$ cat src/rtl/relu_maxpool_2x2_pkg.sv
// relu_maxpool_2x2 shared types and helpers.
// Sample width, default map size and a signed max.
package relu_maxpool_2x2_pkg;

  localparam int DW_DEF   = 16;
  localparam int FMAP_DEF = 32;
  localparam int POOL_DEF = FMAP_DEF / 2;

  typedef logic signed [DW_DEF-1:0] sample_t;

  function automatic sample_t smax(
    input sample_t a,
    input sample_t b
  );
    return (a > b) ? a : b;
  endfunction

endpackage

$ cat src/rtl/relu_maxpool_2x2_if.sv
// relu_maxpool_2x2 stream interface.
// Conv result stream in, pooled stream out.
interface relu_maxpool_2x2_if #(
  parameter int DW = relu_maxpool_2x2_pkg::DW_DEF
);

  logic                 in_valid;
  logic signed [DW-1:0] data_in;
  logic                 out_valid;
  logic signed [DW-1:0] data_out;
  logic                 frame_done;

  modport master (
    output in_valid,
    output data_in,
    input  out_valid,
    input  data_out,
    input  frame_done
  );

  modport slave (
    input  in_valid,
    input  data_in,
    output out_valid,
    output data_out,
    output frame_done
  );

endinterface

$ cat src/rtl/relu_maxpool_2x2_pool_row_buffer.sv
// Half-row store of horizontal pair maxima.
// One comb-addressed read port, one sync write port.
module pool_row_buffer
  import relu_maxpool_2x2_pkg::*;
#(
  parameter int DEPTH = POOL_DEF,
  parameter int DW    = DW_DEF,
  parameter int AW    = (DEPTH > 1) ? $clog2(DEPTH) : 1
) (
  input  logic                 clk,
  input  logic                 we_i,
  input  logic [AW-1:0]        addr_i,
  input  logic signed [DW-1:0] wdata_i,
  output logic signed [DW-1:0] rdata_o
);

  logic signed [DW-1:0] mem_q [DEPTH];

  assign rdata_o = mem_q[addr_i];

  // Contents need no reset: every entry is written before it is read.
  always_ff @(posedge clk) begin
    if (we_i) begin
      mem_q[addr_i] <= wdata_i;
    end
  end

endmodule

$ cat src/rtl/relu_maxpool_2x2.sv
// ReLU + 2x2 stride-2 max-pool on the conv result stream.
// Even rows fill the half-row buffer, odd rows emit.
module relu_maxpool_2x2
  import relu_maxpool_2x2_pkg::*;
#(
  parameter int double_word_length = DW_DEF,
  parameter int fmap_size          = FMAP_DEF,
  parameter int cnt_length         = 8
) (
  input  logic                clk,
  input  logic                rst,
  relu_maxpool_2x2_if.slave   bus
);

  localparam int HALF = fmap_size / 2;
  localparam int AW   = (HALF > 1) ? $clog2(HALF) : 1;
  localparam logic [cnt_length-1:0] LAST =
    cnt_length'(fmap_size - 1);

  logic [cnt_length-1:0] row_q, row_d;
  logic [cnt_length-1:0] col_q, col_d;
  logic [cnt_length-1:0] col_half;
  logic [AW-1:0]         addr;

  sample_t pair_q;
  sample_t data_out_q;
  sample_t hmax;
  sample_t vmax;
  sample_t buf_rd;

  logic out_valid_q;
  logic frame_done_q;
  logic wr_en;
  logic emit;
  logic last_col;
  logic last_row;

  pool_row_buffer #(
    .DEPTH (HALF),
    .DW    (double_word_length),
    .AW    (AW)
  ) u_buf (
    .clk     (clk),
    .we_i    (wr_en),
    .addr_i  (addr),
    .wdata_i (hmax),
    .rdata_o (buf_rd)
  );

  // Position decode, pair/column maxima and counter next-state.
  always_comb begin
    last_col = (col_q == LAST);
    last_row = (row_q == LAST);
    col_half = col_q >> 1;
    addr     = col_half[AW-1:0];
    hmax     = smax(pair_q, bus.data_in);
    vmax     = smax(buf_rd, hmax);
    wr_en    = bus.in_valid & ~row_q[0] & col_q[0];
    emit     = bus.in_valid & row_q[0] & col_q[0];
    col_d    = col_q;
    row_d    = row_q;
    if (bus.in_valid) begin
      if (last_col) begin
        col_d = '0;
        row_d = last_row ? '0 : row_q + 1'b1;
      end else begin
        col_d = col_q + 1'b1;
      end
    end
  end

  // Counters, pair latch and registered pooled output.
  always_ff @(posedge clk or negedge rst) begin
    if (!rst) begin
      row_q        <= '0;
      col_q        <= '0;
      pair_q       <= '0;
      out_valid_q  <= 1'b0;
      frame_done_q <= 1'b0;
      data_out_q   <= '0;
    end else begin
      row_q        <= row_d;
      col_q        <= col_d;
      out_valid_q  <= emit;
      frame_done_q <= emit & last_row & last_col;
      if (bus.in_valid & ~col_q[0]) begin
        pair_q <= bus.data_in;
      end
      if (emit) begin
        data_out_q <= vmax[double_word_length-1] ? '0 : vmax;
      end
    end
  end

  assign bus.out_valid  = out_valid_q;
  assign bus.data_out   = data_out_q;
  assign bus.frame_done = frame_done_q;

endmodule
$ cat src/flat_wrapper.sv
// flat-port wrapper written by rule: the top's interface ports become plain ports
module relu_maxpool_2x2_flat import relu_maxpool_2x2_pkg::*;
#(
  parameter int double_word_length = DW_DEF,
  parameter int fmap_size          = FMAP_DEF,
  parameter int cnt_length         = 8
)
  (clk, rst, bus_in_valid, bus_data_in, bus_out_valid, bus_data_out, bus_frame_done);
  relu_maxpool_2x2_if bus_i ();
  input  logic clk;
  input  logic rst;
  input wire logic [$bits(bus_i.in_valid)-1:0] bus_in_valid;
  input wire logic [$bits(bus_i.data_in)-1:0] bus_data_in;
  output wire logic [$bits(bus_i.out_valid)-1:0] bus_out_valid;
  output wire logic [$bits(bus_i.data_out)-1:0] bus_data_out;
  output wire logic [$bits(bus_i.frame_done)-1:0] bus_frame_done;
  assign bus_i.in_valid = bus_in_valid;
  assign bus_i.data_in = bus_data_in;
  assign bus_out_valid = bus_i.out_valid;
  assign bus_data_out = bus_i.data_out;
  assign bus_frame_done = bus_i.frame_done;
  relu_maxpool_2x2 #(.double_word_length(double_word_length), .fmap_size(fmap_size), .cnt_length(cnt_length)) u_core (.clk(clk), .rst(rst), .bus(bus_i));
endmodule
$ cat config.mk
export PLATFORM = ihp-sg13g2
export DESIGN_NAME = relu_maxpool_2x2_flat
export DESIGN_NICKNAME = d
export VERILOG_FILES = /design/src/rtl/relu_maxpool_2x2_pkg.sv /design/src/rtl/relu_maxpool_2x2_if.sv /design/src/rtl/relu_maxpool_2x2_pool_row_buffer.sv /design/src/rtl/relu_maxpool_2x2.sv /design/src/flat_wrapper.sv
export SDC_FILE = /design/constraint.sdc
export NUM_CORES = 1
export LEC_CHECK = 0
export BUFFER_PORTS_ARGS = -buffer_cell sg13g2_buf_1
export CORE_MARGIN = 22
export CORE_UTILIZATION = 60
export CTS_CLUSTER_DIAMETER = 50
export DETAILED_ROUTE_END_ITERATION = 8
export PLACE_DENSITY = 0.77
export SLEW_MARGIN = 20
export SYNTH_ARGS = -nofsm -noshare
export SYNTH_HDL_FRONTEND = slang
export SYNTH_SLANG_ARGS = --single-unit
$ cat constraint.sdc
create_clock -name clk -period 3.1 [get_ports clk]
set_input_delay 0.62 -clock clk [delete_from_list [all_inputs] [get_ports clk]]
set_output_delay 0.62 -clock clk [all_outputs]
set_load 0.01 [all_outputs]
==> results of run 1 <==
==> report_power, final <==
part           switching [uW]  internal [uW]
Combinational            3170           2830
Sequential                689           7680
Clock                    1270           2640
Total                    5120          13100
==> registers in the layout (all words and copies together) (netlist names) <==
name / cells
u_core.bus.data_out: 15
u_core.row_q: 8
u_core.u_buf.mem_q: 256
u_core.bus.frame_done: 1
u_core.col_q: 8
u_core.bus.out_valid: 1
u_core.pair_q: 16
==> per-stage QoR <==
stage | hold WS, ns | total power, uW
5_1_grt | 0.297 | 19100
3_5_place_dp | 0.273 | 14300
4_1_cts | 0.280 | 18200
3_3_place_gp | 0.272 | 14100
6_report | 0.279 | 18300
2_1_floorplan | 0.260 | 12900
==> synthesized netlist by cell type, types with 2 or more instances <==
cell,count,area share [%]
nand3b_1,15,0.67
dfrbpq_1,305,53
nor2b_2,4,0.18
nand2_1,99,2.5
nor4_1,3,0.12
xnor2_1,18,0.92
inv_1,27,0.52
nand3_1,13,0.42
mux4_1,79,11
nor2_2,2,0.077
a221oi_1,13,0.67
nor2_1,283,7.3
nand2_2,2,0.077
nand4_1,27,1.0
and2_1,20,0.64
xor2_1,9,0.46
buf_4,23,1.2
and3_1,2,0.090
mux2_1,36,2.3
o21ai_1,52,1.7
a21o_1,7,0.31
a22oi_1,11,0.42
a21oi_1,243,7.8
buf_8,18,1.5
nor4_2,3,0.23
buf_1,90,2.3
and4_1,7,0.36
nor3_1,14,0.45
or2_1,3,0.096
nand2b_1,28,0.90
buf_2,13,0.42
nor2b_1,18,0.58
or3_1,4,0.18
==> layout make-up <==
type | count | area share, %
tie | 257 | 5.61
multi-input combinational | 1018 | 35.1
timing repair buffer | 255 | 5.87
clock inverter | 16 | 0.365
inverter | 28 | 0.464
sequential | 305 | 44.9
clock buffer | 62 | 7.67
==> final timing paths <==
kind / startpoint / end / slack (ns) / cells past startpoint
setup / recovery: bus_data_in[10] / u_core.bus.data_out[13] / 0.15 / 17
hold / removal: u_core.row_q[7] / u_core.row_q[7] / 0.28 / 1
setup reg to reg: u_core.col_q[1] / u_core.bus.data_out[0] / 0.31 / 13
hold reg to reg: u_core.row_q[7] / u_core.row_q[7] / 0.28 / 1
max in group asynchronous: rst / u_core.row_q[0] / 2.04 / 3
min in group asynchronous: rst / u_core.pair_q[7] / 0.73 / 2
==> routing by layer <==
layer	up-vias	routed length, um
Metal1	6145	-
Metal2	5807	28100
Metal3	395	22400
Metal4	6	2780
Metal5	-	35
==> layout by cell type, fill, tap and decap left out, types with 14 or more instances in the layout <==
master / instances
and2_1: 20
inv_1: 32
o21ai_1: 52
nand2b_1: 28
tiehi: 256
xnor2_1: 18
mux2_1: 36
nand4_1: 27
dfrbpq_1: 304
nand3b_1: 15
buf_8: 15
nor2b_1: 18
nor2_1: 283
nor3_1: 14
mux4_1: 79
a21oi_1: 243
buf_1: 228
nand2_1: 99
buf_16: 50
buf_2: 22
==> kinds of logic (layout without fill, tap and decap cells) <==
group	count (synthesis)	in the layout	share of synthesized area [%]
AOI/OAI and AO/OA	327	327	10.9
and+or+nand+nor	549	549	16.0
muxes	115	115	12.9
DFF	305	305	52.8
xor gates and xnor gates	27	27	1.38
buffers and inverters	172	361	5.95
other	2	257	0.0513
==> repair_timing <==
action                     in CTS  in global routing
setup endpoints to repair       0                 14
gates resized for setup         0                  1
setup buffers                   0                  2
==> metrics.txt, run 1 <==
Mapped Cells=1,497; Synth Area per Inst=18.9 um^2; I/O pin cnt=37; fin crit period=2.95 ns; pins over their fanout limit=0; vias in the first global route=12,196; Post-CTS Hold Fix Bufs=0; maxcap violations=0; startpoint types=input port; Post-synth top flop=dfrbpq_1; Max IR drop VDD=0.0106 V; antenna violations before repair=0; CP arrival=3.15 ns; wire length per cell=27.5 um; Fin Setup TNS=0 ns; final antenna-violating net count=0; Seq/Total Area, Yosys=52.8%; CP Capture Type=flop; die height=261 um; final hold violations=0; Critical Path RT=3.30 ns; fin worst setup slack=0.148 ns; relative slew slack=64.5%; largest net degree at the start of global routing=9; placed cell areas=0.0306 mm^2; number of setup violations in the final report=0; vias=12,353; Metal2 usage=26.4%; CP bufs+invs=5; maximum clock frequency=339 MHz; Via density=6.36; Inserted Clock Buffers=54; dpl hpwl=39,900 um; Layout Cell Area excl Fill=0.0333 mm^2; Die Wd=261 um; Cell Rows=57; worst hold-check path type=reg2reg; H-tree lvl count=3; insertion delay to the later sink of the worst-skew pair=0.32 ns; final std cells w/o fill=1,941; dpl cells=1,861; most frequent CP cell=buf_1; Crit Path Class=in2reg; final number of max-transition violations=0; Post-route DRC=0; slowest stage delay, CP=0.33 ns; unrepaired setup endpoints after global routing=no; Routed WL=53,400 um; Pleak=1.07 uW; multi-input combinational cell area=0.0117 mm^2; root buf cell=buf_8; Synth Register Bits=305; Power Dens Cells=549 mW/mm^2; library cells used by synthesis=39; Initial Utilization=60.6%; tapcell count=0; GR peak layer=Metal2; mapped cell area=0.0283 mm^2; register area=0.0149 mm^2; Clock transition at path regs=0.03 ns; first-pass GRT wire length=83,500 um; total core area=0.0467 mm^2; GP Congestion=0.516; CP Cell Sequence=buf_1, xor2_1, nor4_2, nand4_1, o21ai_1, buf_1, nor2_1, a221oi_1, buf_1, nand4_1, and4_1, a221oi_1, buf_1, buf_1, nand2_1, mux2_1, nand4_1; fillers=2,021; Max Buffers Root-to-Sink=3; status=complete, no violations; CTS sink count=305; Antenna Cells=0; I/O Buffers=35; Metal4 usage=0.425%; CTS tree=built; GRT overflow=0; final core utilization=71.2%; die area=0.0682 mm^2; CP max stage cell=a221oi_1; GR Util Metal3=15.4%; Ys Warns=1; crit path max fanout=8; GRT Util Overall=10.3%; share of layout cells above drive strength 1=5.92%; initial DRC count=784; Top delay family on crit path=simple AND/OR/NAND/NOR gates; Pre-antenna DRT Iters=5; fin crit share=95.2%; P&R area growth vs syn=17.5%; pre-CTS setup slack=-0.136 ns; Final Net Count=1,938; worst clock skew=0.0106 ns; Worst-Margin Slew=0.891 ns
Power figures use the tool's default switching activity.
==> run 2: changes to the inputs <==
- SYNTH_HIERARCHICAL: default -> 1
==> run 2 against run 1 <==
  * Via count decreased by 16%
  * Cell count decreased by 16%
  * Hold slack got worse by 0.0038 ns
  * Sequential share of layout area increased by 0.43 points
  * Routed wire length decreased by 5.4%
  * Total power decreased by 3.4%
  * Synthesized cell count decreased by 18%
  * Clock power increased by 2%
  * Global-route usage decreased by 0.60 points
  * Register-to-register slack got worse by 0.099 ns
  * Synthesized area increased by 0.70%
==> metrics.txt, run 2 <==
final hold violations=0; Synth Register Bits=305; most frequent CP cell=buf_1; Top delay family on crit path=buffers and inverters; Inserted Clock Buffers=55; Most flops, register=u_core/u_buf/mem_q; die area=0.0686 mm^2; CP bufs+invs=6; tapcell count=0; fin crit period=2.89 ns; Initial Utilization=60.9%; reg2reg path depth=16; slowest stage delay, CP=0.29 ns; Max Buffers Root-to-Sink=3; GP Congestion=0.503; H-tree lvl count=3; Worst R2R End=u_core/bus.data_out[2]; relative slew slack=79.6%; final number of max-transition violations=0; Max IR drop VDD=0.0173 V; Antenna Cells=0; Routed WL=50,500 um; I/O pin cnt=37; Pleak=1.12 uW; Post-synth top flop=dfrbpq_1; Worst Setup EP=u_core/bus.data_out[2]; final antenna-violating net count=0; CP arrival=3.08 ns; root buf cell=buf_8; CTS tree=built; synth top area cells=dfrbpq_1, mux2_1, mux4_1; CP Cell Sequence=buf_8, buf_2, buf_1, mux4_1, a22oi_1, nand2_1, inv_1, nand3_1, a221oi_1, nand4_1, nor2b_1, o21ai_1, buf_1, buf_1, a21o_1, nand3_1; Crit Path Class=reg2reg; CTS sink count=305; Metal4 WL=1950 um; crit path max fanout=8; fillers=1,905; GRT Util Overall=9.65%; vias in the first global route=10,982; Post-route DRC=0; first-pass GRT wire length=77,900 um; placed cell areas=0.0302 mm^2; most common cell after layout, fill and taps aside=dfrbpq_1; Synth Area per Inst=23.3 um^2; final core utilization=70.3%; Metal2 Wirelength=26,000 um; CP max stage cell=mux4_1; worst clock skew=0.00756 ns; Die Wd=262 um; status=complete, no violations; maximum clock frequency=346 MHz; pre-CTS setup slack=-0.0426 ns; share of layout cells above drive strength 1=7.20%; I/O Buffers=35; flop2flop setup slack=0.21 ns; Worst-Margin Slew=0.513 ns; post-synth top area share=52.4%; total core area=0.0468 mm^2; Power Dens Cells=536 mW/mm^2; worst hold-check path type=reg2reg; vias=10,380; startpoint types=flop; Critical R2R Launch=u_core/col_q[2]; Seq/Total Area, Yosys=52.4%; Cell Rows=57; largest net degree at the start of global routing=9; Clock transition at path regs=0.02 ns; Final Net Count=1,634; DR WL Metal3=22,500 um; die height=262 um; antenna violations before repair=0; final std cells w/o fill=1,638; CP Capture Type=flop; commonest non-fill, non-tap cells in the layout=dfrbpq_1, mux2_1, tiehi; mapped cell area=0.0285 mm^2; fin crit share=93.2%; cell accounting for the most synthesized area=dfrbpq_1; Setup crit start=u_core/col_q[2]; fin worst setup slack=0.211 ns; dpl hpwl=38,000 um; Via density=6.34; insertion delay to the later sink of the worst-skew pair=0.32 ns; commonest cells in the netlist=dfrbpq_1, mux2_1, nand2_1, mux4_1, buf_1; dpl cells=1,557; Critical Path RT=3.29 ns; GRT overflow=0; Mapped Cells=1,224; Ys Warns=5; pins over their fanout limit=0; P&R area growth vs syn=15.6%; library cells used by synthesis=36; Post-CTS Hold Fix Bufs=0; Layout Cell Area excl Fill=0.0329 mm^2; number of setup violations in the final report=0; most common cell in the netlist=dfrbpq_1; cell count along the critical path=16; wire length per cell=30.8 um; initial DRC count=500; Pre-antenna DRT Iters=7; max FFs per register=256; maxcap violations=0
## run 2: layout make-up
| type | count | area (um^2) | area share [%] |
|---|---|---|---|
| clock buffer | 63 | 2620 | 7.95 |
| timing repair buffer | 206 | 1620 | 4.92 |
| inverter | 32 | 174 | 0.529 |
| multi-input combinational | 758 | 11600 | 35.2 |
| clock inverter | 17 | 125 | 0.380 |
| tie | 257 | 1870 | 5.66 |
| sequential | 305 | 14900 | 45.4 |
## run 2: worst register-to-register path, delay by kind of cell (launching register included)
kind                   cells  stage delay (ns)
AOI/OAI and AO/OA          4             0.52
DFF                        1             0.22
buffers and inverters      6             1.00
and+or+nand+nor            5             0.74
muxes                      1             0.29
## run 2: kinds of logic (layout without fill, tap and decap cells)
| kind of cell | after synthesis | after routing | synth area share (%) |
|---|---|---|---|
| buffers and inverters | 159 | 318 | 6.95 |
| AOI/OAI and AO/OA | 132 | 132 | 4.91 |
| DFF | 305 | 305 | 52.4 |
| and+or+nand+nor | 265 | 265 | 8.49 |
| xor gates and xnor gates | 21 | 21 | 1.07 |
| other | 2 | 257 | 0.0509 |
| muxes | 340 | 340 | 26.1 |
## run 2: stage by stage
stage | hold WS (ns) | TNS, ns | total power (uW)
after floorplan | 0.260 | 0 | 12400
after global placement | 0.272 | 0 | 13500
after CTS | 0.280 | 0 | 17600
final | 0.275 | 0 | 17600
after detailed placement | 0.273 | -0.170 | 13600
after global routing | 0.302 | -0.00309 | 18400
## run 2: how the worst min path moves through the flow
stage                 endpoint            start  slack [ns]  depth (start not counted)
2_1_floorplan  u_core/row_q[7]  u_core/row_q[7]        0.26                          1
3_3_place_gp   u_core/row_q[7]  u_core/row_q[7]        0.27                          1
3_5_place_dp   u_core/row_q[7]  u_core/row_q[7]        0.27                          1
4_1_cts        u_core/row_q[7]  u_core/row_q[7]        0.28                          1
5_1_grt        u_core/row_q[2]  u_core/row_q[2]        0.30                          1
6_report       u_core/row_q[7]  u_core/row_q[7]        0.27                          1
## run 2: per-layer routing
metal | global-route usage, % | part of all wire [%] | up-vias
Metal1 | - | - | 5292
Metal2 | 23.9 | 52 | 4801
Metal3 | 15.4 | 45 | 277
Metal4 | 0.285 | 3.9 | 10
Metal5 | 0 | 0.065 | -
## run 2: power by group
group | internal (uW) | switching, uW
combinational | 2780 | 2730
clock | 2710 | 1270
sequential | 7540 | 620
## run 2: repair_timing
| item | CTS | global route |
|---|---|---|
| setup endpoints to repair | 0 | 14 |
| gates resized for setup | 0 | 12 |
| setup buffers | 0 | 1 |
==> run 3: changes to the inputs <==
- ABC_AREA: default -> 1
==> run 3 against run 2 <==
  * Core utilization grew 0.62 points
  * Highest routed layer is now Metal4
  * Routed wire length is 11% higher
  * Clock skew about the same
  * Total power is 3.0% lower
  * Hold slack better by 0.012 ns
  * Register-to-register slack improved by 0.06 ns
==> metrics.txt, run 3 <==
Simple-Gate Fraction of Synth Area=29.9%; final hold violations=0; CP bufs+invs=5; Clock transition at path regs=0.03 ns; Power Dens Cells=515 mW/mm^2; most common cell after layout, fill and taps aside=nand2_1; Max Buffers Root-to-Sink=3; Synth Register Bits=305; relative slew slack=80.7%; worst hold-check path type=reg2reg; largest net degree at the start of global routing=9; P&R area growth vs syn=16.6%; vias in the first global route=13,507; slowest stage delay, CP=0.32 ns; pins over their fanout limit=0; vias=13,706; fin worst setup slack=0.271 ns; Critical R2R Launch=u_core/col_q[1]; number of setup violations in the final report=0; commonest cells in the netlist=nand2_1, dfrbpq_1, nor2_1, o21ai_1, nand3_1; CTS tree=built; synth top area cells=dfrbpq_1, nand2_1, nor2_1; CTS sink count=305; root buf cell=buf_8; Antenna Cells=0; I/O pin cnt=37; worst clock skew=0.00755 ns; XOR/XNOR share of the synthesized area=0.866%; Pre-antenna DRT Iters=5; pre-CTS setup slack=0.00223 ns; Die Wd=262 um; H-tree lvl count=3; Mapped Cells=1,949; wire length per cell=23.5 um; library cells used by synthesis=33; die height=262 um; Fin Setup TNS=0 ns; GP Congestion=0.527; maximum clock frequency=353 MHz; Cell Rows=57; Worst Setup EP=u_core/bus.data_out[3]; initial DRC count=780; Worst-Margin Slew=0.484 ns; area fraction in compound gates after synthesis=9.89%; cell count along the critical path=26; antenna violations before repair=0; Post-route DRC=0; Synth Area per Inst=14.6 um^2; final number of max-transition violations=0; post-synth top area share=52.4%; Critical Path RT=3.30 ns; flop2flop setup slack=0.27 ns; Ys Warns=5; fin crit share=91.3%; CP Capture Type=flop; Max IR drop VDD=0.0163 V; CP max stage cell=dfrbpq_1; Post-synth top flop=dfrbpq_1; tapcell count=0; insertion delay to the later sink of the worst-skew pair=0.32 ns; commonest non-fill, non-tap cells in the layout=nand2_1, dfrbpq_1, nor2_1; largest family of logic cells by synthesized area=simple AND/OR/NAND/NOR gates; cell accounting for the most synthesized area=dfrbpq_1; Setup crit start=u_core/col_q[1]; dpl hpwl=42,900 um; most common cell in the netlist=nand2_1; fin crit period=2.83 ns; share of layout cells above drive strength 1=5.27%; mapped cell area=0.0285 mm^2; Via density=5.73; total core area=0.0468 mm^2; multiplexer area fraction after synthesis=0%; Worst R2R End=u_core/bus.data_out[3]; GRT overflow=0; Most flops, register=u_core/u_buf/mem_q; CP arrival=3.03 ns; status=complete, no violations; unrepaired setup endpoints after global routing=no; first-pass GRT wire length=88,900 um; die area=0.0686 mm^2; I/O Buffers=35; Top delay family on crit path=simple AND/OR/NAND/NOR gates; crit path max fanout=8; GRT Util Overall=10.7%; startpoint types=flop; reg2reg path depth=26; Crit Path Class=reg2reg; Final Net Count=2,385; final antenna-violating net count=0; Inserted Clock Buffers=52; maxcap violations=0; most frequent CP cell=nand2_1; Initial Utilization=60.8%; max FFs per register=256; Routed WL=56,100 um; Seq/Total Area, Yosys=52.4%; Pleak=1.04 uW
-- run 3: through the flow --
| step | instances | utilization (%) | hold slack, ns | total power, uW | instance area, um^2 |
|---|---|---|---|---|---|
| 4_1_cts | 2388 | 70.9 | 0.290 | 17100 | 33200 |
| 5_1_grt | 2390 | 70.9 | 0.299 | 18000 | 33200 |
| 6_report | 2390 | 70.9 | 0.287 | 17100 | 33200 |
| 3_5_place_dp | 2310 | 65.5 | 0.281 | 13300 | 30700 |
| 2_1_floorplan | 2204 | - | 0.260 | 11700 | 30300 |
| 3_3_place_gp | 2310 | 65.5 | 0.271 | 13100 | 30700 |
-- run 3: worst min path at each step --
| stage | from | endpoint | slack [ns] | depth (start not counted) |
|---|---|---|---|---|
| CTS | u_core/u_buf/mem_q[3][15] | u_core/u_buf/mem_q[3][15] | 0.29 | 2 |
| floorplan | u_core/col_q[7] | u_core/col_q[7] | 0.26 | 1 |
| global route | u_core/row_q[1] | u_core/row_q[1] | 0.30 | 2 |
| finish | u_core/row_q[1] | u_core/row_q[1] | 0.29 | 2 |
| detailed placement | u_core/u_buf/mem_q[12][1] | u_core/u_buf/mem_q[12][1] | 0.28 | 2 |
| global placement | u_core/row_q[1] | u_core/row_q[1] | 0.27 | 2 |
-- run 3: repair_timing --
item | CTS | global route
setup endpoints to repair | 0 | 8
resized for setup | 0 | 2
hold buffers | 0 | 0
setup buffers | 0 | 2
-- run 3: cell type report --
type,count,area (um^2)
clock buffers,58,2410
clock inverters,20,138
fillers,2222,13600
inverters,97,555
multi-input cells,1417,11600
flip-flops and latches,305,14900
tie cells,257,1870
repair buffers,236,1750
-- run 3: per-layer routing --
metal / up-vias / global-route usage [%] / wire length [um]
Metal5: - / 0 / 0
Metal4: 0 / 0.380 / 2260
Metal3: 369 / 16.9 / 24700
Metal2: 6247 / 26.6 / 29200
Metal1: 7090 / - / -
-- run 3: logic make-up after synthesis --
kind of cell           after synthesis
AO/OA/AOI/OAI                      306
AND/OR/NAND/NOR                   1094
flip-flops                         305
buffers and inverters              225
other                                2
XOR/XNOR                            17
-- run 3: power by group --
group | switching, uW | internal, uW
clock | 1250 | 2500
sequential | 658 | 7730
combinational | 3360 | 1610
-- run 3: worst min-delay path: cells and delay by family (launching register included) --
kind,cells,cell delay [ns]
flip-flops,1,0.17
AO/OA/AOI/OAI,1,0.05
AND/OR/NAND/NOR,1,0.03
